**src/rtl/lcd_pkg.sv**
```systemverilog
// Shared constants and helpers for the HD44780 4-bit-mode path through a PCF8574 expander.
package lcd_pkg;

    localparam int RS_BIT     = 0;
    localparam int RW_BIT     = 1;
    localparam int EN_BIT     = 2;
    localparam int BL_BIT     = 3;
    localparam int DATA_SHIFT = 4;

    localparam logic [7:0] CMD_CLEAR = 8'h01;
    localparam logic [7:0] CMD_HOME  = 8'h02;

    localparam int DEF_SHORT_DELAY = 50;
    localparam int DEF_LONG_DELAY  = 2000;
    localparam int MIN_CNT_W       = 11;

    typedef enum logic [1:0] {
        ST_IDLE,
        ST_ISSUE,
        ST_WAIT,
        ST_DELAY
    } seq_state_t;

    function automatic logic [7:0] port_byte(
        input logic [3:0] nib,
        input logic       en,
        input logic       bl,
        input logic       rs
    );
        logic [7:0] b;
        b         = 8'(nib) << DATA_SHIFT;
        b[RS_BIT] = rs;
        b[RW_BIT] = 1'b0;
        b[EN_BIT] = en;
        b[BL_BIT] = bl;
        return b;
    endfunction

    // 8'h03 decodes as return-home on the controller, so it gets the long wait too.
    function automatic logic is_slow_cmd(
        input logic       rs,
        input logic [7:0] cmd,
        input logic       nib_only
    );
        return !rs && !nib_only &&
               ((cmd == CMD_CLEAR) || (cmd == CMD_HOME) || (cmd == 8'h03));
    endfunction

endpackage

```
**src/rtl/lcd_delay_timer.sv**
```systemverilog
// Loadable down-counter that flags the last cycle of a post-byte execution wait.
module lcd_delay_timer #(
    parameter int W = 11
) (
    input  logic         clk,
    input  logic         rst_n,
    input  logic         i_load,
    input  logic [W-1:0] i_load_val,
    input  logic         i_en,
    output logic         o_expired
);

    logic [W-1:0] r_count;

    always_ff @(posedge clk or negedge rst_n) begin
        if (!rst_n) begin
            r_count <= '0;
        end else if (i_load) begin
            r_count <= i_load_val;
        end else if (i_en && (r_count != '0)) begin
            r_count <= r_count - W'(1);
        end
    end

    // Expiry on a count of one so a load of N spans exactly N enabled cycles.
    assign o_expired = (r_count <= W'(1));

endmodule

```
**src/rtl/lcd_nibble_sequencer.sv**
```systemverilog
// Splits one HD44780 byte into EN-strobed PCF8574 port writes, then waits the execution time.
module lcd_nibble_sequencer
    import lcd_pkg::*;
#(
    parameter logic [6:0] I2C_ADDR    = 7'h27,
    parameter int         SHORT_DELAY = DEF_SHORT_DELAY,
    parameter int         LONG_DELAY  = DEF_LONG_DELAY
) (
    input  logic       clk,
    input  logic       rst_n,
    input  logic       req,
    input  logic       rs,
    input  logic [7:0] byte_in,
    input  logic       nibble_only,
    input  logic       backlight,
    output logic       ready,
    output logic       done,
    output logic       i2c_start,
    output logic [6:0] i2c_addr,
    output logic [7:0] i2c_data,
    input  logic       i2c_busy,
    input  logic       i2c_done
);

    localparam int CNT_W = ($clog2(LONG_DELAY + 1) > MIN_CNT_W) ?
                           $clog2(LONG_DELAY + 1) : MIN_CNT_W;

    seq_state_t r_state, w_state_next;

    logic       r_rs, w_rs_next;
    logic [7:0] r_byte, w_byte_next;
    logic       r_nib_only, w_nib_only_next;
    logic       r_bl, w_bl_next;
    logic       r_long, w_long_next;
    logic [1:0] r_idx, w_idx_next;
    logic [7:0] r_data, w_data_next;
    logic       r_start, w_start_next;
    logic       r_done, w_done_next;

    logic [1:0]       w_last_idx;
    logic [1:0]       w_idx_inc;
    logic [7:0]       w_following_byte;
    logic [CNT_W-1:0] w_delay;
    logic             w_tmr_load;
    logic             w_tmr_en;
    logic             w_tmr_expired;

    lcd_delay_timer #(
        .W(CNT_W)
    ) u_delay_timer (
        .clk       (clk),
        .rst_n     (rst_n),
        .i_load    (w_tmr_load),
        .i_load_val(w_delay),
        .i_en      (w_tmr_en),
        .o_expired (w_tmr_expired)
    );

    // Write index: bit1 selects low nibble, bit0 selects the EN-low half of the strobe.
    assign w_last_idx       = r_nib_only ? 2'd1 : 2'd3;
    assign w_idx_inc        = r_idx + 2'd1;
    assign w_following_byte = port_byte(w_idx_inc[1] ? r_byte[3:0] : r_byte[7:4],
                                        ~w_idx_inc[0], r_bl, r_rs);
    assign w_delay          = r_long ? CNT_W'(LONG_DELAY) : CNT_W'(SHORT_DELAY);

    always_ff @(posedge clk or negedge rst_n) begin
        if (!rst_n) begin
            r_state    <= ST_IDLE;
            r_rs       <= 1'b0;
            r_byte     <= 8'h00;
            r_nib_only <= 1'b0;
            r_bl       <= 1'b0;
            r_long     <= 1'b0;
            r_idx      <= 2'd0;
            r_data     <= 8'h00;
            r_start    <= 1'b0;
            r_done     <= 1'b0;
        end else begin
            r_state    <= w_state_next;
            r_rs       <= w_rs_next;
            r_byte     <= w_byte_next;
            r_nib_only <= w_nib_only_next;
            r_bl       <= w_bl_next;
            r_long     <= w_long_next;
            r_idx      <= w_idx_next;
            r_data     <= w_data_next;
            r_start    <= w_start_next;
            r_done     <= w_done_next;
        end
    end

    always_comb begin
        w_state_next    = r_state;
        w_rs_next       = r_rs;
        w_byte_next     = r_byte;
        w_nib_only_next = r_nib_only;
        w_bl_next       = r_bl;
        w_long_next     = r_long;
        w_idx_next      = r_idx;
        w_data_next     = r_data;
        w_start_next    = 1'b0;
        w_done_next     = 1'b0;
        w_tmr_load      = 1'b0;
        w_tmr_en        = 1'b0;

        unique case (r_state)
            ST_IDLE: begin
                if (req) begin
                    w_rs_next       = rs;
                    w_byte_next     = byte_in;
                    w_nib_only_next = nibble_only;
                    w_bl_next       = backlight;
                    w_long_next     = is_slow_cmd(rs, byte_in, nibble_only);
                    w_idx_next      = 2'd0;
                    w_data_next     = port_byte(byte_in[7:4], 1'b1, backlight, rs);
                    w_state_next    = ST_ISSUE;
                end
            end
            ST_ISSUE: begin
                if (!i2c_busy) begin
                    w_start_next = 1'b1;
                    w_state_next = ST_WAIT;
                end
            end
            ST_WAIT: begin
                // Port byte changes only here, after the writer has finished sampling it.
                if (i2c_done) begin
                    if (r_idx != w_last_idx) begin
                        w_idx_next   = w_idx_inc;
                        w_data_next  = w_following_byte;
                        w_state_next = ST_ISSUE;
                    end else if (w_delay == '0) begin
                        w_done_next  = 1'b1;
                        w_state_next = ST_IDLE;
                    end else begin
                        w_tmr_load   = 1'b1;
                        w_state_next = ST_DELAY;
                    end
                end
            end
            ST_DELAY: begin
                w_tmr_en = 1'b1;
                if (w_tmr_expired) begin
                    w_done_next  = 1'b1;
                    w_state_next = ST_IDLE;
                end
            end
            default: begin
                w_state_next = ST_IDLE;
            end
        endcase
    end

    assign ready     = (r_state == ST_IDLE);
    assign done      = r_done;
    assign i2c_start = r_start;
    assign i2c_addr  = I2C_ADDR;
    assign i2c_data  = r_data;

endmodule

```
**config.mk**
```make
export PLATFORM = ihp-sg13g2
export DESIGN_NAME = lcd_nibble_sequencer
export DESIGN_NICKNAME = d
export VERILOG_FILES = /design/src/rtl/lcd_pkg.sv /design/src/rtl/lcd_delay_timer.sv /design/src/rtl/lcd_nibble_sequencer.sv
export SDC_FILE = /design/constraint.sdc
export NUM_CORES = 1
export LEC_CHECK = 0
export ABC_CLOCK_PERIOD_IN_PS = 1500
export BUFFER_PORTS_ARGS = -buffer_cell sg13g2_buf_2
export CELL_PAD_IN_SITES_DETAIL_PLACEMENT = 1
export CELL_PAD_IN_SITES_GLOBAL_PLACEMENT = 2
export CORE_ASPECT_RATIO = 0.9
export CORE_UTILIZATION = 38
export CTS_CLUSTER_SIZE = 8
export DETAILED_ROUTE_END_ITERATION = 7
export GPL_TIMING_DRIVEN = 0
export PLACE_DENSITY_LB_ADDON = 0.1
export SYNTH_ARGS = -nofsm -noshare
export SYNTH_HDL_FRONTEND = slang
export SYNTH_SLANG_ARGS = --single-unit
```
**constraint.sdc**
```tcl
create_clock -name clk -period 1.5 [get_ports clk]
set_clock_uncertainty 0.15 [all_clocks]
set_input_delay 0.075 -clock clk [delete_from_list [all_inputs] [get_ports clk]]
set_output_delay 0.075 -clock clk [all_outputs]
set_load 0.05 [all_outputs]
```
**ihp-sg13g2_excerpts/config.mk**
```make
# From ihp-sg13g2/config.mk (excerpt)
# A value set with ?= is a default, which the design's own settings replace.
export DONT_USE_CELLS += \
sg13g2_lgcp_1 \
sg13g2_sighold \
sg13g2_slgcp_1 \
sg13g2_dfrbp_2
export IO_PLACER_V ?= Metal2
export IO_PLACER_H ?= Metal3
export CORE_MARGIN ?= 17.5
export PLACE_DENSITY ?= 0.65
export MIN_ROUTING_LAYER    ?= Metal2
export MAX_ROUTING_LAYER    ?= Metal5
```
**ihp-sg13g2_excerpts/tech.lef**
```lef
# From ihp-sg13g2/lef/sg13g2_tech.lef (excerpt)
LAYER Metal2
  TYPE ROUTING ;
  DIRECTION VERTICAL ;
  PITCH 0.48 ;
  WIDTH 0.20 ;
END Metal2
LAYER Metal3
  TYPE ROUTING ;
  DIRECTION HORIZONTAL ;
  PITCH 0.42 ;
  WIDTH 0.20 ;
END Metal3
LAYER Metal4
  TYPE ROUTING ;
  DIRECTION VERTICAL ;
  PITCH 0.48 ;
  WIDTH 0.20 ;
END Metal4
LAYER Metal5
  TYPE ROUTING ;
  DIRECTION HORIZONTAL ;
  PITCH 0.42 ;
  WIDTH 0.20 ;
END Metal5
# From ihp-sg13g2/lef/sg13g2_stdcell.lef (excerpt)
SITE CoreSite
  CLASS CORE ;
  SIZE 0.48 BY 3.78 ;
END CoreSite
```
**ihp-sg13g2_excerpts/setRC.tcl**
```tcl
# From ihp-sg13g2/setRC.tcl (excerpt)
# kohm/um and pF/um, for estimates until the routed wires are extracted.
set_layer_rc -layer Metal2 -resistance 2.53519E-03 -capacitance 1.69121E-04
set_layer_rc -layer Metal3 -resistance 1.54329E-03 -capacitance 1.82832E-04
set_layer_rc -layer Metal4 -resistance 6.31424E-04 -capacitance 1.66454E-04
set_layer_rc -layer Metal5 -resistance 6.84051E-04 -capacitance 8.57431E-05
set_wire_rc -signal -resistance 2.07259E-03 -capacitance 1.73072E-04
set_wire_rc -clock -resistance 2.48603E-03 -capacitance 1.44812E-04
```
**ihp-sg13g2_excerpts/cells.lib**
```liberty
/* Excerpt of the cell library that the flow read, with its values unchanged. It holds, for a
   selection of cell families, the type with the most instances after synthesis of run 1. It also
   covers part of the worst setup path after layout of run 1. Some of that path's arcs have their
   delay table, with only the index points near the path's slews and loads. Everything else is left
   out. */
/* ihp-sg13g2/lib/sg13g2_stdcell_typ_1p20V_25C.lib */
library (sg13g2_stdcell_typ_1p20V_25C) {
  delay_model : table_lookup;
  capacitive_load_unit (1,pf);
  leakage_power_unit : "1pW";
  time_unit : "1ns";
  voltage_unit : "1V";
  nom_temperature : 25;
  nom_voltage : 1.2;
  operating_conditions (sg13g2_stdcell_typ_1p20V_25C) {
    process : 1;
    temperature : 25;
    voltage : 1.2;
  }
  lu_table_template (TIMING_DELAY_7x7ds1) {
    variable_1 : input_net_transition;
    variable_2 : total_output_net_capacitance;
  }
  cell (sg13g2_a21oi_1) {
    area : 9.072;
    cell_leakage_power : 114.477;
    pin (Y) {
      direction : "output";
      function : "!((A1*A2)+B1)";
    }
    pin (A1) {
      direction : "input";
      capacitance : 0.00301392;
      rise_capacitance : 0.00298592;
      fall_capacitance : 0.00304192;
    }
    pin (A2) {
      direction : "input";
      capacitance : 0.00304949;
      rise_capacitance : 0.00309582;
      fall_capacitance : 0.00300316;
    }
    pin (B1) {
      direction : "input";
      capacitance : 0.00287829;
      rise_capacitance : 0.0029488;
      fall_capacitance : 0.00280779;
    }
  }
  cell (sg13g2_buf_16) {
    area : 45.36;
    pin (X) {
      direction : "output";
      function : "A";
      timing () {
        related_pin : "A";
        timing_sense : positive_unate;
        timing_type : combinational;
        cell_fall (TIMING_DELAY_7x7ds1) {
          index_1 ("0.0186, 0.0966");
          index_2 ("0.001, 0.3744");
          values ( \
            "0.0631229, 0.12956", \
            "0.100157, 0.167888" \
          );
        }
      }
    }
    pin (A) {
      direction : "input";
      capacitance : 0.0170499;
      rise_capacitance : 0.0173358;
      fall_capacitance : 0.016764;
    }
  }
  cell (sg13g2_dfrbpq_1) {
    area : 48.9888;
    cell_leakage_power : 510.516;
    pin (Q) {
      direction : "output";
      function : "IQ";
    }
    pin (CLK) {
      direction : "input";
      capacitance : 0.00276968;
      rise_capacitance : 0.00296935;
      fall_capacitance : 0.00253673;
    }
    pin (D) {
      direction : "input";
      capacitance : 0.00141962;
      rise_capacitance : 0.00140953;
      fall_capacitance : 0.00142972;
    }
    pin (RESET_B) {
      direction : "input";
      capacitance : 0.00508666;
      rise_capacitance : 0.00509659;
      fall_capacitance : 0.00507838;
    }
    ff (IQ,IQN) {
      clear : "RESET_B'";
      clocked_on : "CLK";
      next_state : "D";
    }
  }
  cell (sg13g2_dfrbpq_2) {
    area : 50.8032;
    pin (Q) {
      direction : "output";
      function : "IQ";
      timing () {
        related_pin : "CLK";
        timing_sense : non_unate;
        timing_type : rising_edge;
        cell_fall (TIMING_DELAY_7x7ds1) {
          index_1 ("0.0186, 0.0966, 0.174");
          index_2 ("0.001, 0.0468, 0.078");
          values ( \
            "0.166796, 0.229169, 0.264228", \
            "0.204373, 0.266674, 0.301771", \
            "0.229688, 0.291984, 0.327085" \
          );
        }
      }
    }
    pin (CLK) {
      direction : "input";
      capacitance : 0.00277906;
      rise_capacitance : 0.00297907;
      fall_capacitance : 0.00254571;
    }
    pin (D) {
      direction : "input";
      capacitance : 0.00142328;
      rise_capacitance : 0.00141333;
      fall_capacitance : 0.00143324;
    }
    pin (RESET_B) {
      direction : "input";
      capacitance : 0.00513072;
      rise_capacitance : 0.00514108;
      fall_capacitance : 0.00512209;
    }
    ff (IQ,IQN) {
      clear : "RESET_B'";
      clocked_on : "CLK";
      next_state : "D";
    }
  }
  cell (sg13g2_mux2_1) {
    area : 18.144;
    cell_leakage_power : 246.339;
    pin (X) {
      direction : "output";
      function : "(!S*A0)+(S*A1)";
    }
    pin (A0) {
      direction : "input";
      capacitance : 0.00278055;
      rise_capacitance : 0.00282301;
      fall_capacitance : 0.00273808;
    }
    pin (A1) {
      direction : "input";
      capacitance : 0.00288461;
      rise_capacitance : 0.0029269;
      fall_capacitance : 0.00284232;
    }
    pin (S) {
      direction : "input";
      capacitance : 0.00505031;
      rise_capacitance : 0.00509659;
      fall_capacitance : 0.00500403;
    }
  }
  cell (sg13g2_nand3b_1) {
    area : 12.7008;
    pin (Y) {
      direction : "output";
      function : "!(!A_N*B*C)";
      timing () {
        related_pin : "A_N";
        timing_sense : positive_unate;
        timing_type : combinational;
        cell_fall (TIMING_DELAY_7x7ds1) {
          index_1 ("0.0186, 0.0966");
          index_2 ("0.001, 0.0234");
          values ( \
            "0.0761481, 0.214057", \
            "0.107709, 0.245637" \
          );
        }
      }
    }
    pin (A_N) {
      direction : "input";
      capacitance : 0.00222256;
      rise_capacitance : 0.00225252;
      fall_capacitance : 0.00219259;
    }
    pin (B) {
      direction : "input";
      capacitance : 0.00297309;
      rise_capacitance : 0.00307879;
      fall_capacitance : 0.00286738;
    }
    pin (C) {
      direction : "input";
      capacitance : 0.00298984;
      rise_capacitance : 0.00311115;
      fall_capacitance : 0.00286853;
    }
  }
  cell (sg13g2_nor2_1) {
    area : 7.2576;
    pin (Y) {
      direction : "output";
      function : "!(A+B)";
      timing () {
        related_pin : "B";
        timing_sense : negative_unate;
        timing_type : combinational;
        cell_rise (TIMING_DELAY_7x7ds1) {
          index_1 ("0.0186, 0.0966, 0.174");
          index_2 ("0.0234, 0.039");
          values ( \
            "0.167884, 0.257977", \
            "0.203188, 0.293381", \
            "0.236449, 0.327929" \
          );
        }
      }
    }
    pin (A) {
      direction : "input";
      capacitance : 0.00304068;
      rise_capacitance : 0.00301218;
      fall_capacitance : 0.00306918;
    }
    pin (B) {
      direction : "input";
      capacitance : 0.00291906;
      rise_capacitance : 0.00299277;
      fall_capacitance : 0.00284534;
    }
  }
  cell (sg13g2_nor3_1) {
    area : 9.072;
    cell_leakage_power : 95.0841;
    pin (Y) {
      direction : "output";
      function : "!(A+B+C)";
    }
    pin (A) {
      direction : "input";
      capacitance : 0.00301098;
      rise_capacitance : 0.00297013;
      fall_capacitance : 0.00305182;
    }
    pin (B) {
      direction : "input";
      capacitance : 0.00302226;
      rise_capacitance : 0.00301265;
      fall_capacitance : 0.00303188;
    }
    pin (C) {
      direction : "input";
      capacitance : 0.00289876;
      rise_capacitance : 0.00297618;
      fall_capacitance : 0.00282134;
    }
  }
  cell (sg13g2_o21ai_1) {
    area : 9.072;
    cell_leakage_power : 126.64;
    pin (Y) {
      direction : "output";
      function : "!((A1+A2)*B1)";
    }
    pin (A1) {
      direction : "input";
      capacitance : 0.00337155;
      rise_capacitance : 0.00346418;
      fall_capacitance : 0.00327892;
    }
    pin (A2) {
      direction : "input";
      capacitance : 0.0033406;
      rise_capacitance : 0.00352754;
      fall_capacitance : 0.00315366;
    }
    pin (B1) {
      direction : "input";
      capacitance : 0.00320963;
      rise_capacitance : 0.00329962;
      fall_capacitance : 0.00311964;
    }
  }
}
```
; Word-level counts from Yosys, hierarchy flattened
; Index checks and enable logic that the tools add are counted.
[totals]
regBits = 37
input_bits = 16
output_inout_bits = 18
word_cells = 74
[classes]
n_addsub = 2
n_lt_le_gt_ge = 1
n_eq_ne = 12
n_mux = 32
bitwise_logic = 1
n_reduce_logical = 15
[op_table]
columns = operator, count
row1 = 2-to-1 mux 11 bit, 3
row2 = 2-to-1 mux 8 bit, 3
row3 = 2-to-1 mux 2 bit, 10
row4 = == test 8 x 2 -> 1 bit (second input constant), 2
row5 = one-hot mux 8 bit (2 select lines), 1
row6 = <= comparator 11 x 1 -> 1 bit (second input constant), 1
row7 = logical NOT 11 bit, 1
row8 = 2-to-1 mux 1 bit, 11
row9 = nonzero test 11 bit, 1
row10 = subtractor 11 x 1 -> 11 bit (second input constant), 1
row11 = == test 8 x 1 -> 1 bit (second input constant), 1
row12 = != test 2 bit (second input constant), 4
row13 = one-hot mux 2 bit (4 select lines), 1
row14 = AND reduction 4 bit, 2
row15 = == test 2 bit (second input constant), 2
row16 = 2-to-1 mux 4 bit, 1
row17 = one-hot mux 2 bit (2 select lines), 1
row18 = nonzero test 2 bit, 2
row19 = logical AND 1 bit, 3
row20 = adder 2 x 1 -> 2 bit (second input constant), 1
row21 = == test 2 x 1 -> 1 bit (second input constant), 1
row22 = logical NOT 1 bit, 2
row23 = logical NOT 2 bit, 1
row24 = logical OR 1 bit, 2
row25 = other kinds (5), 5

; Depth between registers and ports, before layout
; Gate-level depths: netlist of run 1.
[depth]
word_depth = 7
mapped_depth = 6
depth_no_buf = 4

; By module
; Synthesis of run 1 repeated with hierarchy kept, for this count alone.
[unflattened]
cells_unflattened = 191
area_unflattened_um2 = 3615.9
[by_module_without_submodules]
columns = module, instances, cells_per_inst, area_per_inst_um2, seq_area_each_um2
row1 = lcd_nibble_sequencer, 1, 107, 2293.4, 1224.7
row2 = lcd_delay_timer, 1, 84, 1322.5, 538.9

; Worst setup path before layout of run 1
; No wires, ideal clock.
[synth_timing]
path_kind = register to register
from = reg r_state[0]
to = reg r_data[0], in the netlist i2c_data[0]
setup_ns = 0.123
arrival_time_ns = 1.209
required_time_ns = 1.227
slack_ns = 0.017
stages_incl_launch_ff = 7
n_path_buf = 2
period_less_slack_ns = 1.483
path_cell_list = dfrbpq_1 > buf_16 > nor2_1 > nand2_2 > o21ai_1 > buf_2 > mux2_1
[synth_via]
elab_chain_cells = 3
word_cells_on_any_way = 8
cone_classes = eq/ne: 4 / mux: 1 / reduce/logical: 3
[synth_rtl]
columns = element, line_no
row1 = "start, declared", lcd_nibble_sequencer.sv:28  ; seq_state_t r_state, w_state_next;
row2 = "start signal, assigned", lcd_nibble_sequencer.sv:79  ; r_state <= w_state_next;
row3 = logical NOT 2 bit *, -
row4 = net ready, lcd_nibble_sequencer.sv:16  ; output logic ready,
row5 = != test 2 bit (no source line) / nonzero test 2 bit (equally long branches), -
row6 = AND reduction 4 bit (no source line), -
row7 = "end signal, assigned", lcd_nibble_sequencer.sv:86  ; r_data <= w_data_next;
row8 = "end, declared", lcd_nibble_sequencer.sv:36  ; logic [7:0] r_data, w_data_next;
; Mark *: on every way through the listed nets, which the timed path passes. The rest lies on a longest branch.
; A chain may end at the register's enable or synchronous reset.

; Final worst setup path of run 1
[layout_timing]
from = reg r_state[0]
to = reg u_delay_timer.r_count[8]
[layout_via]
elab_chain_cells = 4
word_cells_on_any_way = 7
cone_classes = eq/ne: 2 / mux: 3 / reduce/logical: 2
[layout_rtl]
columns = element, line_no
row1 = == test 2 bit, lcd_nibble_sequencer.sv:106  ; unique case (r_state)
row2 = 2-to-1 mux 1 bit, lcd_nibble_sequencer.sv:106
row3 = logical AND 1 bit, lcd_delay_timer.sv:20  ; end else if (i_en && (r_count != '0)) begin
row4 = nonzero test 2 bit (no source line), -
row5 = "end signal, assigned", lcd_delay_timer.sv:19  ; r_count <= i_load_val;
row6 = "end signal, assigned", lcd_delay_timer.sv:21  ; r_count <= r_count - W'(1);
row7 = "end, declared", lcd_delay_timer.sv:13  ; logic [W-1:0] r_count;
; Several ways; a longest one is shown, not always the timed one.

; Cells and area after synthesis of run 1, for the excerpt's cell types
[synth_cell_usage]
columns = cell_type, count, total_area_um2
row1 = dfrbpq_1, 36, 1763.6
row2 = mux2_1, 23, 417.3
row3 = nor3_1, 11, 99.8
row4 = a21oi_1, 10, 90.7
row5 = nor2_1, 10, 72.6
row6 = o21ai_1, 8, 72.6
row7 = nand3b_1, 5, 63.5
row8 = buf_16, 1, 45.4
row9 = other types (27), 74, 778.3
row10 = all cells, 178, 3403.8

; Slew, load and delay along the final worst setup path of run 1
; Extracted parasitics: loads include the wires, and delays are computed at the effective capacitance, not at the whole load.
[layout_path_start]
path_kind = register to register
launch_clock_arrival_ns = 0.2282
[layout_arcs]
columns = cell_type, arc, edges, wire_delay_in_ns, in_slew_ns, fanout, load_pF, arc_delay_ns, t_out_ns
row1 = dfrbpq_2, CLK -> Q, rise -> fall, 0.0000, 0.0437, 1, 0.0180, 0.2019, 0.4300
row2 = buf_16, A -> X, fall -> fall, 0.0001, 0.0402, 2, 0.0160, 0.0760, 0.5062
row3 = buf_4, A -> X, fall -> fall, 0.0002, 0.0198, 8, 0.0389, 0.0889, 0.5954
row4 = nand3b_1, A_N -> Y, fall -> fall, 0.0008, 0.0431, 2, 0.0154, 0.1743, 0.7705
row5 = buf_1, A -> X, fall -> fall, 0.0002, 0.1493, 3, 0.0127, 0.1291, 0.8997
row6 = or3_1, B -> X, fall -> fall, 0.0001, 0.0506, 3, 0.0145, 0.1847, 1.0845
row7 = nor2_1, B -> Y, fall -> rise, 0.0002, 0.0698, 4, 0.0245, 0.1974, 1.2821
row8 = nor4_1, A -> Y, rise -> fall, 0.0004, 0.2141, 1, 0.0020, 0.0969, 1.3794
[layout_capture]
arrival_time_ns = 1.3794
required_time_ns = 1.4519
slack_ns = 0.0725

==> results of run 1 <==
## timing repair
item                       4_1_cts  5_1_grt
setup endpoints to repair       25       23
gates resized for setup          6        7
hold buffers                    14        0
setup buffers                    7        4
hold endpoints to repair        17        0
pin swaps                        2        3
## stage by stage
step / setup slack (ps) / setup TNS, ps / power, mW
2_1_floorplan: 17.5 / 0 / 2.85
3_5_place_dp: -157 / -1750 / 3.16
6_report: 72.5 / 0 / 3.69
3_3_place_gp: 125 / 0 / 3.09
5_1_grt: 0.0282 / 0 / 3.89
4_1_cts: 15.4 / 0 / 3.69
## final timing paths
path	to	slack, ps	cells past startpoint
max	u_delay_timer.r_count[8]	70	7
min	u_delay_timer.r_count[9]	30	2
max reg2reg	u_delay_timer.r_count[8]	70	7
min reg2reg	u_delay_timer.r_count[0]	150	2
max in group asynchronous	r_byte[1]	600	4
min in group clk	u_delay_timer.r_count[0]	150	2
## cell families after synthesis
group	after synthesis	synth area share
xor+xnor	2	0.00853
flops	36	0.518
mux	24	0.134
compound gates	30	0.0938
buf+inv	18	0.0533
simple gates	66	0.188
other cells	2	0.00426
## layout make-up
cell class | instances | area share
flip-flops and latches | 36 | 0.413
multi-input cells | 122 | 0.343
repair buffers | 61 | 0.152
plain buffers | 14 | 0.0374
clock buffers | 9 | 0.0306
tie cells | 8 | 0.0136
clock inverters | 4 | 0.00510
inverters | 4 | 0.00510
## per-layer routing
layer   wire, um  vias up  GRT usage
Metal5         0        -          0
Metal4        89        0          0
Metal3      3360       17      0.113
Metal2      3690      701      0.141
Metal1         -      811          -
## power by group through the flow
stage	combinational [mW]	clock [mW]	sequential (mW)
floorplan	0.781	0	2.07
global placement	1.11	0	1.99
detailed placement	1.16	0	2.00
CTS	1.22	0.488	1.98
global route	1.35	0.527	2.02
finish	1.24	0.466	1.98
## flip-flops by register name, summed over array words and instances (netlist names)
name,count
done,1
i2c_data,7
i2c_start,1
r_bl,1
r_byte,8
r_idx,2
r_long,1
r_nib_only,1
r_rs,1
r_state,2
u_delay_timer.r_count,11
## cells in the final DEF, fill, tap and decap left out, drive strengths merged
cell         netlist  layout
nand4              2       2
mux4               1       1
a221oi             3       3
tielo              1       4
nand2              9       9
or4                1       1
buf               14      70
and4               1       1
nand2b             3       3
a22oi              1       1
or3                2       2
mux2              23      23
xor2               1       1
or2                2       2
inv                4       8
nor3              12      12
o21ai              8       8
dfrbpq            36      36
nand3              3       3
nand3b             5       5
a21o               8       8
a21oi             10      10
xnor2              1       1
nor4               6       6
nor2              10      10
dlygate4sd3        0      14
tiehi              1       4
nor2b              7       7
and2               3       3
## critical path, cell delays in order (launching register included)
cell and delay [ps]:
dfrbpq_2 200, buf_16 80, buf_4 90, nand3b_1 170, buf_1 130, or3_1 180, nor2_1 200, nor4_1 100
==> parameters.txt, run 1 <==
Parameter                              Value

Run status
  Status ... finished clean

Placed design
  Estimated wirelength of the detail-placed design ... 5330 um
  Number of buffers added on ports ... 25
  Gp weighted congestion ... 0.491
  Area post-placement ... about 3800 um2
  Dpl cells ... 220

Hold path
  Min-delay worst type ... input port to async pin

Routing
  Router iterations before antenna repair ... 4
  Remaining DRCs ... 0
  Routed length per placed instance ... 27.7 um
  DRC violation total after the first TritonRoute iteration ... 49
  Post-route antenna net violation count ... 0
  Via-to-Cell Ratio ... 5.93
  Via count ... 1529
  Aggregate routed wire length ... about 7100 um

Finish
  Fraction of final layout cells sized beyond drive strength 1 ... 0.217
  Area of the multi-input gates ... 1470 um2
  Sequential cell area ... between 1500 and 2000 um2
  Final #Nets ... 272
  Final standard cell area without fillers ... 4270 um2
  Signed area change from the synthesized netlist to the final layout ... 25.5%
  Fillers ... 586
  Inserted Diodes ... 0
  Final Util ... 0.495
  Cell Count, Final, Fillers Out ... 258

Yosys
  Cell variety after synth ... 35
  Biggest area consumer among synthesized cells ... dfrbpq_1
  Area contributors post-synth ... dfrbpq_1, mux2_1, a21o_1
  Most used flip-flop cell after synthesis ... dfrbpq_1
  Area of the mapped netlist ... 3400 um2
  Commonest cells post-synth ... dfrbpq_1, mux2_1, nor3_1
  Part of the Yosys area used for sequential elements ... 0.518
  Yosys synthesis warning count ... 1
  Mean area per synthesized cell ... 19.1 um2
  Area share of the leading cell type in the synthesized netlist ... 0.518
  Cells after synthesis ... approximately 180
  Most frequently used cell type in the post-synthesis netlist ... dfrbpq_1
  #FFs+latches synth ... 36

GRT
  Vias in the first global route ... 1772
  Total global routing overflow ... 0
  Antenna violations before repair ... 0
  Total global routing track utilization ... 0.0628
  Wire length of the first global-routing pass ... ~11000 um
  Largest net degree at the start of global routing ... 9

Clocking
  Cts bufs inserted ... 9
  Sink Count ... 36
  Max clock buf depth ... 2
  Clock root buffer master ... buf_4
  Clock transition time at the flip-flop clock pins of the worst setup and hold paths ... 40 ps
  Clock insertion delay at the later pin of the skew report ... 230 ps
  Deepest level of the CTS H-tree ... 3
  Clock tree from TritonCTS ... built

Setup path
  Required time reported for the critical path endpoint ... 1450 ps
  Largest driver fanout on the critical path ... 8
  Critical path launch point type ... flip-flop
  Launch point of the worst reg-to-reg path ... r_state[0]
  Category of the worst setup path capture point ... flip-flop
  Arrival time at the worst endpoint ... about 1400 ps
  Critical Path Start ... r_state[0]
  Class of the most critical setup path ... flip-flop to flip-flop

STA
  Max-slew violations ... 0
  Total setup violations reported at the end of the flow ... 0
  Max-fanout violation count ... 0
  Fin crit share ... 0.952
  Number of hold-slack violations in the final timing report ... 0
  Max Clock Freq ... 701 MHz
  Setup repair after global routing missed its margin ... false
  Slew margin rel. ... 0.877
  Transition time at the pin with the least slew margin ... 309 ps
  Min Tclk post-route ... 1430 ps
  Worst hold slack ... roughly 25 ps

Floorplanning
  Inserted tap cell count ... 0
  Die outline area ... 16800 um2
  Total core area ... 8640 um2
  Floorplan die height ... 125 um
  Total I/O pin count ... 34
  Placement row count ... 23
  Effective utilization at floorplan ... 0.394
  Chip Width ... about 130 um

Pwr
  Power density relative to cell area ... 862 nW/um2
  Part of the power in registers ... 0.538
  Switching part of the total ... 0.279
  Clock network power share ... 0.126
  Peak supply drop ... between 5000 and 6000 uV
  Pleak ... 274 nW
  Internal power summed over all cells ... ~2.7 mW
  Net switching component of the power ... 1.03 mW
  Part of the power in combinational logic ... 0.336

Flow run
  # Max-Cap Violations ... 0
Note: power is estimated with default switching activity, not from simulation.
==> inputs of run 2 (changes only) <==
--- a/config.mk
+++ b/config.mk
@@ -5,12 +5,13 @@
 export SDC_FILE = /design/constraint.sdc
 export NUM_CORES = 1
 export LEC_CHECK = 0
+export ABC_AREA = 1
 export ABC_CLOCK_PERIOD_IN_PS = 1500
 export BUFFER_PORTS_ARGS = -buffer_cell sg13g2_buf_2
 export CELL_PAD_IN_SITES_DETAIL_PLACEMENT = 1
 export CELL_PAD_IN_SITES_GLOBAL_PLACEMENT = 2
 export CORE_ASPECT_RATIO = 0.9
-export CORE_UTILIZATION = 38
+export CORE_UTILIZATION = 36
 export CTS_CLUSTER_SIZE = 8
 export DETAILED_ROUTE_END_ITERATION = 7
 export GPL_TIMING_DRIVEN = 0
==> run 2 against run 1 <==
Against the previous run:
- sequential share of layout area down 0.39 points
- synthesized cell count up 39%
- cell area up 0.85%
- count of clock-buffer cells in the layout unchanged
- final cell count up 25%
- routed wire length up 4.2%
- register-to-register slack better by 50 ps
- sequential power about the same
- hold slack worse by 6.7 ps
- critical path depth down 1
- fmax up 3.5%
- critical path type unchanged
==> parameters.txt, run 2 <==
Parameter                              Value

Yosys
  Commonest cells post-synth ... nand2_1, dfrbpq_1, nor2_1 (was dfrbpq_1, mux2_1, nor3_1)
  Cells after synthesis ... 247 (was 178)
  Mean area per synthesized cell ... 14.3 um2 (was 19.1 um2)
  Biggest area consumer among synthesized cells ... dfrbpq_1 (unchanged)
  Part of the Yosys area used for sequential elements ... 0.501 (was 0.518)
  XOR/XNOR Fraction of Synth Area ... 0.0206 (was 0.00853)
  Area of the mapped netlist ... 3520 um2 (was 3400 um2)
  Area contributors post-synth ... dfrbpq_1, nand2_1, nand3_1 (was dfrbpq_1, mux2_1, a21o_1)
  Cell variety after synth ... 26 (was 35)
  Yosys synthesis warning count ... 1 (unchanged)
  Area share of the leading cell type in the synthesized netlist ... 0.501 (was 0.518)
  Compound-Gate Fraction of Synth Area ... 0.0876 (was 0.0938)
  #FFs+latches synth ... 36 (unchanged)
  Synthesized-area fraction occupied by and/or/nand/nor cells ... 0.301 (was 0.188)
  Fraction of synthesized area in multiplexers ... 0.0103 (was 0.134)
  Most frequently used cell type in the post-synthesis netlist ... nand2_1 (was dfrbpq_1)
  Most used flip-flop cell after synthesis ... dfrbpq_1 (unchanged)
  Dominant combinational cell family by area after synthesis ... simple AND/OR/NAND/NOR gates (unchanged)

Finish
  Inserted Diodes ... 0 (unchanged)
  Most common cell after layout, fill and taps aside ... nand2_1 (was dfrbpq_1)
  Largest reg by FF count ... u_delay_timer.r_count (unchanged)
  Top library cells by usage in the layout, fill and taps aside ... nand2_1, dfrbpq_1, buf_2 (was dfrbpq_1, buf_2, mux2_1, buf_1, buf_4)
  Final #Nets ... 336 (was 272)
  Fraction of final layout cells sized beyond drive strength 1 ... 0.171 (was 0.217)
  Cell Count, Final, Fillers Out ... 322 (was 258)
  Largest register FFs ... 11 (unchanged)
  Final standard cell area without fillers ... 4310 um2 (was 4270 um2)
  Signed area change from the synthesized netlist to the final layout ... 22.4% (was 25.5%)
  Final Util ... 0.458 (was 0.495)

STA
  Setup repair after global routing missed its margin ... false (unchanged)
  Total setup violations reported at the end of the flow ... 0 (unchanged)
  Worst setup margin ... 120 ps (was 72.5 ps)
  Number of hold-slack violations in the final timing report ... 0 (unchanged)
  Max Clock Freq ... 725 MHz (was 701 MHz)
  Transition time at the pin with the least slew margin ... 314 ps (was 309 ps)
  Max-fanout violation count ... 0 (unchanged)
  Max-slew violations ... 0 (unchanged)
  Setup TNS ... 0 ps (unchanged)
  Min Tclk post-route ... 1380 ps (was 1430 ps)
  Fin crit share ... 0.920 (was 0.952)
  Worst hold slack ... 18.5 ps (was 25.2 ps)
  Slew margin rel. ... 0.875 (was 0.877)

Clocking
  Clock insertion delay at the later pin of the skew report ... 230 ps (about the same)
  Sink Count ... 36 (unchanged)
  Clock tree from TritonCTS ... built (unchanged)
  Cts bufs inserted ... 9 (unchanged)
  Clock transition time at the flip-flop clock pins of the worst setup and hold paths ... 40 ps (about the same)
  Deepest level of the CTS H-tree ... 3 (unchanged)
  Max clock buf depth ... 2 (unchanged)
  Clock root buffer master ... buf_4 (unchanged)

Placed design
  Area post-placement ... 3890 um2 (was 3750 um2)
  Pre-CTS worst setup slack ... 30.8 ps (was -157 ps)
  Gp weighted congestion ... 0.474 (was 0.491)
  Number of buffers added on ports ... 25 (unchanged)
  Dpl cells ... 291 (was 220)
  Estimated wirelength of the detail-placed design ... 5610 um (was 5330 um)

Pwr
  Switching part of the total ... 0.329 (was 0.279)
  Net switching component of the power ... 1.25 mW (was 1.03 mW)
  Peak supply drop ... 7340 uV (was 5360 uV)
  Overall power after layout ... 3.80 mW (was 3.69 mW)
  Power density relative to cell area ... 882 nW/um2 (was 862 nW/um2)
  Internal power summed over all cells ... 2.55 mW (was 2.66 mW)
  Pleak ... 308 nW (was 274 nW)
  Clock network power share ... 0.123 (was 0.126)
  Part of the power in combinational logic ... 0.350 (was 0.336)
  Part of the power in registers ... 0.527 (was 0.538)

Floorplanning
  Inserted tap cell count ... 0 (unchanged)
  Placement row count ... 24 (was 23)
  Total I/O pin count ... 34 (unchanged)
  Chip Width ... 139 um (was 135 um)
  Effective utilization at floorplan ... 0.374 (was 0.394)
  Die outline area ... 17900 um2 (was 16800 um2)
  Floorplan die height ... 129 um (was 125 um)
  Total core area ... 9410 um2 (was 8640 um2)

Routing
  Routed length per placed instance ... 23.1 um (was 27.7 um)
  Via count ... 1752 (was 1529)
  Aggregate routed wire length ... 7440 um (was 7140 um)
  DRC violation total after the first TritonRoute iteration ... 43 (was 49)
  Via-to-Cell Ratio ... 5.44 (was 5.93)
  Remaining DRCs ... 0 (unchanged)
  Router iterations before antenna repair ... 4 (unchanged)
  Post-route antenna net violation count ... 0 (unchanged)

Setup path
  Class of the most critical setup path ... flip-flop to flip-flop (unchanged)
  Critical path launch point type ... flip-flop (unchanged)
  Library cell contributing the largest single delay on the critical path ... dlygate4sd3_1 (was dfrbpq_2)
  Delay of the slowest cell on the worst path ... 410 ps (was 200 ps)
  Largest driver fanout on the critical path ... 7 (was 8)
  Ordered list of cells on the worst path ... nor2_1 -> nand2_1 -> nor2_1 -> dlygate4sd3_1 -> nand3_1 -> nand2_1 (was buf_16 -> buf_4 -> nand3b_1 -> buf_1 -> or3_1 -> nor2_1 -> nor4_1)
  Required time reported for the critical path endpoint ... 1460 ps (was 1450 ps)
  Arrival time at the worst endpoint ... 1340 ps (was 1380 ps)
  Category of the worst setup path capture point ... flip-flop (unchanged)

Flow run
  # Max-Cap Violations ... 0 (unchanged)

GRT
  Largest net degree at the start of global routing ... 9 (unchanged)
  Total global routing overflow ... 0 (unchanged)
  Antenna violations before repair ... 0 (unchanged)
  Vias in the first global route ... 1947 (was 1772)
  Wire length of the first global-routing pass ... 11800 um (was 11400 um)
  Total global routing track utilization ... 0.0609 (was 0.0628)

Run status
  Status ... finished clean (unchanged)

Hold path
  Min-delay worst type ... input port to flip-flop (was input port to async pin)
[run 2: cell count changes after synthesis, moves of 8 or more]
cell,before,now
nand2_1,8,59
mux2_1,23,2
inv_1,4,24
nand3_1,3,22
nor2_1,10,25
o21ai_1,8,17
a21o_1,8,0
nor3_1,11,3
[run 2: layout make-up]
class / count / area, um2
clock inverter: 4 / 21.8
multi-input combinational: 170 / 1480
fill: 690 / 5100
timing repair buffer: 56 / 591
sequential: 36 / 1760
buffer: 14 / 127
clock buffer: 9 / 131
inverter: 25 / 138
tie: 8 / 58.1
[run 2: cells by family (layout without fill, tap and decap cells)]
logic type,count (synthesis),after routing
AND/OR/NAND/NOR,129,129
buffers and inverters,39,108
flip-flops,36,36
XOR/XNOR,5,5
AO/OA/AOI/OAI,34,34
other,2,8
multiplexers,2,2
[run 2: power by group through the flow]
| stage | Clock (mW) | Combinational (mW) | Sequential (mW) |
|---|---|---|---|
| finish | 0.468 | 1.33 | 2.00 |
| global route | 0.527 | 1.50 | 2.03 |
| CTS | 0.486 | 1.31 | 2.01 |
| detailed placement | 0 | 1.27 | 2.02 |
| global placement | 0 | 1.22 | 2.01 |
| floorplan | 0 | 0.767 | 2.13 |
[run 2: per-layer routing]
layer / track usage / vias to the layer above / wire length, um
Metal4: 0 / 0 / 22
Metal2: 0.146 / 795 / 3720
Metal1: - / 953 / -
Metal3: 0.103 / 4 / 3700
Metal5: 0 / - / 0
[run 2: repair_timing]
item                                    in CTS  in global routing
hold buffers                                13                  0
setup buffers                                0                  5
hold endpoints to repair                    18                  0
resized for setup                            0                  3
endpoints found under the setup margin       0                 16
[run 2: path summary, 6_finish.rpt]
path	start	endpoint	slack, ps	cells past startpoint
worst max-delay path	r_state[1]	r_long	120	6
worst min-delay path	req	r_byte[3]	20	4
worst max register to register	r_state[1]	r_long	120	6
worst min register to register	r_byte[6]	r_byte[6]	150	2
max in group asynchronous	rst_n	i2c_data[6]	590	4
min in group asynchronous	rst_n	u_delay_timer.r_count[9]	40	2
[run 2: critical path, delay by kind of cell, from the launching register on]
family / cells / cell delay [ps]
DFF: 1 / 240
buffers and inverters: 1 / 410
and+or+nand+nor: 5 / 460
==> inputs of run 3 (changes only) <==
--- a/config.mk
+++ b/config.mk
@@ -10,7 +10,6 @@
 export BUFFER_PORTS_ARGS = -buffer_cell sg13g2_buf_2
 export CELL_PAD_IN_SITES_DETAIL_PLACEMENT = 1
 export CELL_PAD_IN_SITES_GLOBAL_PLACEMENT = 2
-export CORE_ASPECT_RATIO = 0.9
 export CORE_UTILIZATION = 36
 export CTS_CLUSTER_SIZE = 8
 export DETAILED_ROUTE_END_ITERATION = 7
==> run 3 against run 2 <==
Against the previous run:
- register-to-register slack hardly changed
- clock power is 1% higher
- sequential power hardly changed
- cell area is 0.67% higher
- combinational power hardly changed
- routed wire length is 0.24% lower
- critical path depth is 4 higher
- non-clock buffer count is 2 higher
- first-iteration DRC count is 88% higher
- worst setup slack worse by 13 ps
- die area hardly changed
==> parameters.txt, run 3 (same netlist as run 2, synthesis figures left out) <==
Parameter                              Value

Floorplanning
  Total core area ... 9300 um2 (was 9410 um2)
  Effective utilization at floorplan ... 0.379 (was 0.374)
  Floorplan die height ... 134 um (was 129 um)
  Placement row count ... 25 (was 24)
  Die outline area ... 17900 um2 (about the same)
  Inserted tap cell count ... 0 (unchanged)
  Total I/O pin count ... 34 (unchanged)
  Chip Width ... 134 um (was 139 um)

Hold path
  Worst Hold End ... r_bl (was r_byte[3])
  Hold Crit Start ... r_bl (was req)
  Min-delay worst type ... flip-flop to flip-flop (was input port to flip-flop)
  Instance count along the most critical hold path ... 2 (was 4)

STA
  Setup repair after global routing missed its margin ... false (unchanged)
  Min Tclk post-route ... 1390 ps (was 1380 ps)
  Slew margin rel. ... 0.892 (was 0.875)
  Worst hold slack ... 145 ps (was 18.5 ps)
  Transition time at the pin with the least slew margin ... 272 ps (was 314 ps)
  Max Clock Freq ... 718 MHz (was 725 MHz)
  Number of hold-slack violations in the final timing report ... 0 (unchanged)
  Max-fanout violation count ... 0 (unchanged)
  Total setup violations reported at the end of the flow ... 0 (unchanged)
  Worst setup margin ... 107 ps (was 120 ps)
  Setup TNS ... 0 ps (unchanged)
  Fin crit share ... 0.928 (was 0.920)
  Max-slew violations ... 0 (unchanged)

Pwr
  Net switching component of the power ... 1.26 mW (was 1.25 mW)
  Clock network power share ... 0.124 (was 0.123)
  Pleak ... 302 nW (was 308 nW)
  Part of the power in combinational logic ... 0.350 (about the same)
  Part of the power in registers ... 0.526 (was 0.527)
  Power density relative to cell area ... 879 nW/um2 (was 882 nW/um2)
  Internal power summed over all cells ... 2.56 mW (was 2.55 mW)
  Peak supply drop ... 9210 uV (was 7340 uV)
  Switching part of the total ... 0.329 (about the same)

Finish
  Fillers ... 677 (was 690)
  Largest register FFs ... 11 (unchanged)
  Area of the multi-input gates ... 1480 um2 (about the same)
  Largest reg by FF count ... u_delay_timer.r_count (unchanged)
  Inserted Diodes ... 0 (unchanged)
  Sequential cell area ... 1770 um2 (was 1760 um2)
  Cell Count, Final, Fillers Out ... 324 (was 322)
  Most common cell after layout, fill and taps aside ... nand2_1 (unchanged)
  Top library cells by usage in the layout, fill and taps aside ... nand2_1, dfrbpq_1, inv_1, buf_2, buf_1 (was nand2_1, dfrbpq_1, buf_2)
  Fraction of final layout cells sized beyond drive strength 1 ... 0.176 (was 0.171)
  Final Util ... 0.467 (was 0.458)
  Signed area change from the synthesized netlist to the final layout ... 23.2% (was 22.4%)
  Final #Nets ... 338 (was 336)

Setup path
  Launch point of the worst reg-to-reg path ... u_delay_timer.r_count[3] (was r_state[1])
  Delay of the slowest cell on the worst path ... 210 ps (was 410 ps)
  Class of the most critical setup path ... flip-flop to flip-flop (unchanged)
  Library cell contributing the largest single delay on the critical path ... dfrbpq_1 (was dlygate4sd3_1)
  Setup slack of the most critical reg-to-reg path ... 110 ps (was 120 ps)
  Critical path launch point type ... flip-flop (unchanged)
  Category of the worst setup path capture point ... flip-flop (unchanged)
  Ordered list of cells on the worst path ... nor2_2 -> nand2_2 -> nor2_2 -> nand2_2 -> nand2_2 -> buf_8 -> buf_2 -> nor2_1 -> nor2_2 -> nand2_1 (was nor2_1 -> nand2_1 -> nor2_1 -> dlygate4sd3_1 -> nand3_1 -> nand2_1)
  Largest driver fanout on the critical path ... 8 (was 7)
  FF-to-FF path depth ... 10 (was 6)
  Arrival time at the worst endpoint ... 1350 ps (was 1340 ps)
  FF-to-FF End ... u_delay_timer.r_count[4] (was r_long)
  Required time reported for the critical path endpoint ... 1460 ps (about the same)

GRT
  Metal3 track demand over resource ... 0.0871 (was 0.103)
  GRT Max-Usage Layer ... Metal2 (unchanged)
  Largest net degree at the start of global routing ... 9 (unchanged)
  Metal4 global-route usage ... 0 (unchanged)
  Vias in the first global route ... 1897 (was 1947)
  Antenna violations before repair ... 0 (unchanged)
  Total global routing overflow ... 0 (unchanged)
  Wire length of the first global-routing pass ... 12000 um (was 11800 um)
  Total global routing track utilization ... 0.0614 (was 0.0609)
  Metal2 Track Usage GR ... 0.168 (was 0.146)

Routing
  Routed length per placed instance ... 22.9 um (was 23.1 um)
  Router iterations before antenna repair ... 4 (unchanged)
  Post-route antenna net violation count ... 0 (unchanged)
  Via-to-Cell Ratio ... 5.50 (was 5.44)
  DRC violation total after the first TritonRoute iteration ... 81 (was 43)
  Remaining DRCs ... 0 (unchanged)
  Aggregate routed wire length ... 7420 um (was 7440 um)
  Via count ... 1783 (was 1752)

Clocking
  Clock tree from TritonCTS ... built (unchanged)
  Max clock buf depth ... 2 (unchanged)
  Clock transition time at the flip-flop clock pins of the worst setup and hold paths ... 40 ps (about the same)
  Deepest level of the CTS H-tree ... 3 (unchanged)
  Sink Count ... 36 (unchanged)
  Clock insertion delay at the later pin of the skew report ... 230 ps (about the same)
  Clock root buffer master ... buf_4 (unchanged)
  Cts bufs inserted ... 9 (unchanged)

Placed design
  Gp weighted congestion ... 0.473 (was 0.474)
  Estimated wirelength of the detail-placed design ... 5530 um (was 5610 um)
  Pre-CTS worst setup slack ... -11.2 ps (was 30.8 ps)
  Dpl cells ... 291 (unchanged)
  Number of buffers added on ports ... 25 (unchanged)

Run status
  Status ... finished clean (unchanged)

Flow run
  # Max-Cap Violations ... 0 (unchanged)
## run 3: changes by cell type in the layout (fill, tap and decap cells not counted)
cell	change
buf_4	+1
nor2_1	-1
dfrbpq_1	-2
buf_1	+1
nor2_2	+1
buf_2	-1
buf_8	-1
dfrbpq_2	+2
dlygate4sd3_1	+2
## run 3: worst max-delay path by stage
stage	start	endpoint	slack [ps]	cells after the start
after floorplan	r_state[1]	i2c_data[3]	140	7
after global placement	r_state[0]	u_delay_timer.r_count[9]	180	8
after detailed placement	u_delay_timer.r_count[1]	u_delay_timer.r_count[0]	-10	9
after CTS	r_state[0]	u_delay_timer.r_count[9]	0.3	9
after global routing	u_delay_timer.r_count[3]	u_delay_timer.r_count[4]	0.2	10
final	u_delay_timer.r_count[3]	u_delay_timer.r_count[4]	110	10
## run 3: repair_timing
action,CTS,global route
pin swaps,2,2
resized for setup,1,6
hold endpoints to repair,20,0
endpoints found under the setup margin,5,17
setup buffers,1,4
hold buffers,15,0
## run 3: layer usage
layer   vias to the layer above  wire (um)
Metal5                        -          0
Metal4                        0        173
Metal3                       29       3020
Metal2                      796       4230
Metal1                      958          -
## run 3: power by group through the flow
stage / clock network [mW] / registers [mW] / logic [mW]
final: 0.473 / 2.00 / 1.34
after global routing: 0.539 / 2.04 / 1.50
after CTS: 0.495 / 2.00 / 1.32
after detailed placement: 0 / 2.02 / 1.27
after global placement: 0 / 2.01 / 1.21
after floorplan: 0 / 2.13 / 0.767
## run 3: critical path, delay by kind of cell (launching register included)
| kind | cells | cell delay [ps] |
|---|---|---|
| buffers and inverters | 2 | 200 |
| and+or+nand+nor | 8 | 710 |
| DFF | 1 | 210 |
## run 3: metrics by stage
stage,instance area (um2),total power [mW]
final,4340,3.81
after global routing,4340,4.08
after CTS,4290,3.82
after detailed placement,3890,3.29
after global placement,3790,3.22
after floorplan,3570,2.89
## run 3: final cells by class
| cell class | count | share of cell area |
|---|---|---|
| multi-input cells | 170 | 0.342 |
| tie cells | 8 | 0.0134 |
| clock buffers | 9 | 0.0301 |
| flip-flops and latches | 36 | 0.407 |
| inverters | 25 | 0.0318 |
| repair buffers | 58 | 0.141 |
| plain buffers | 14 | 0.0293 |
| clock inverters | 4 | 0.00502 |
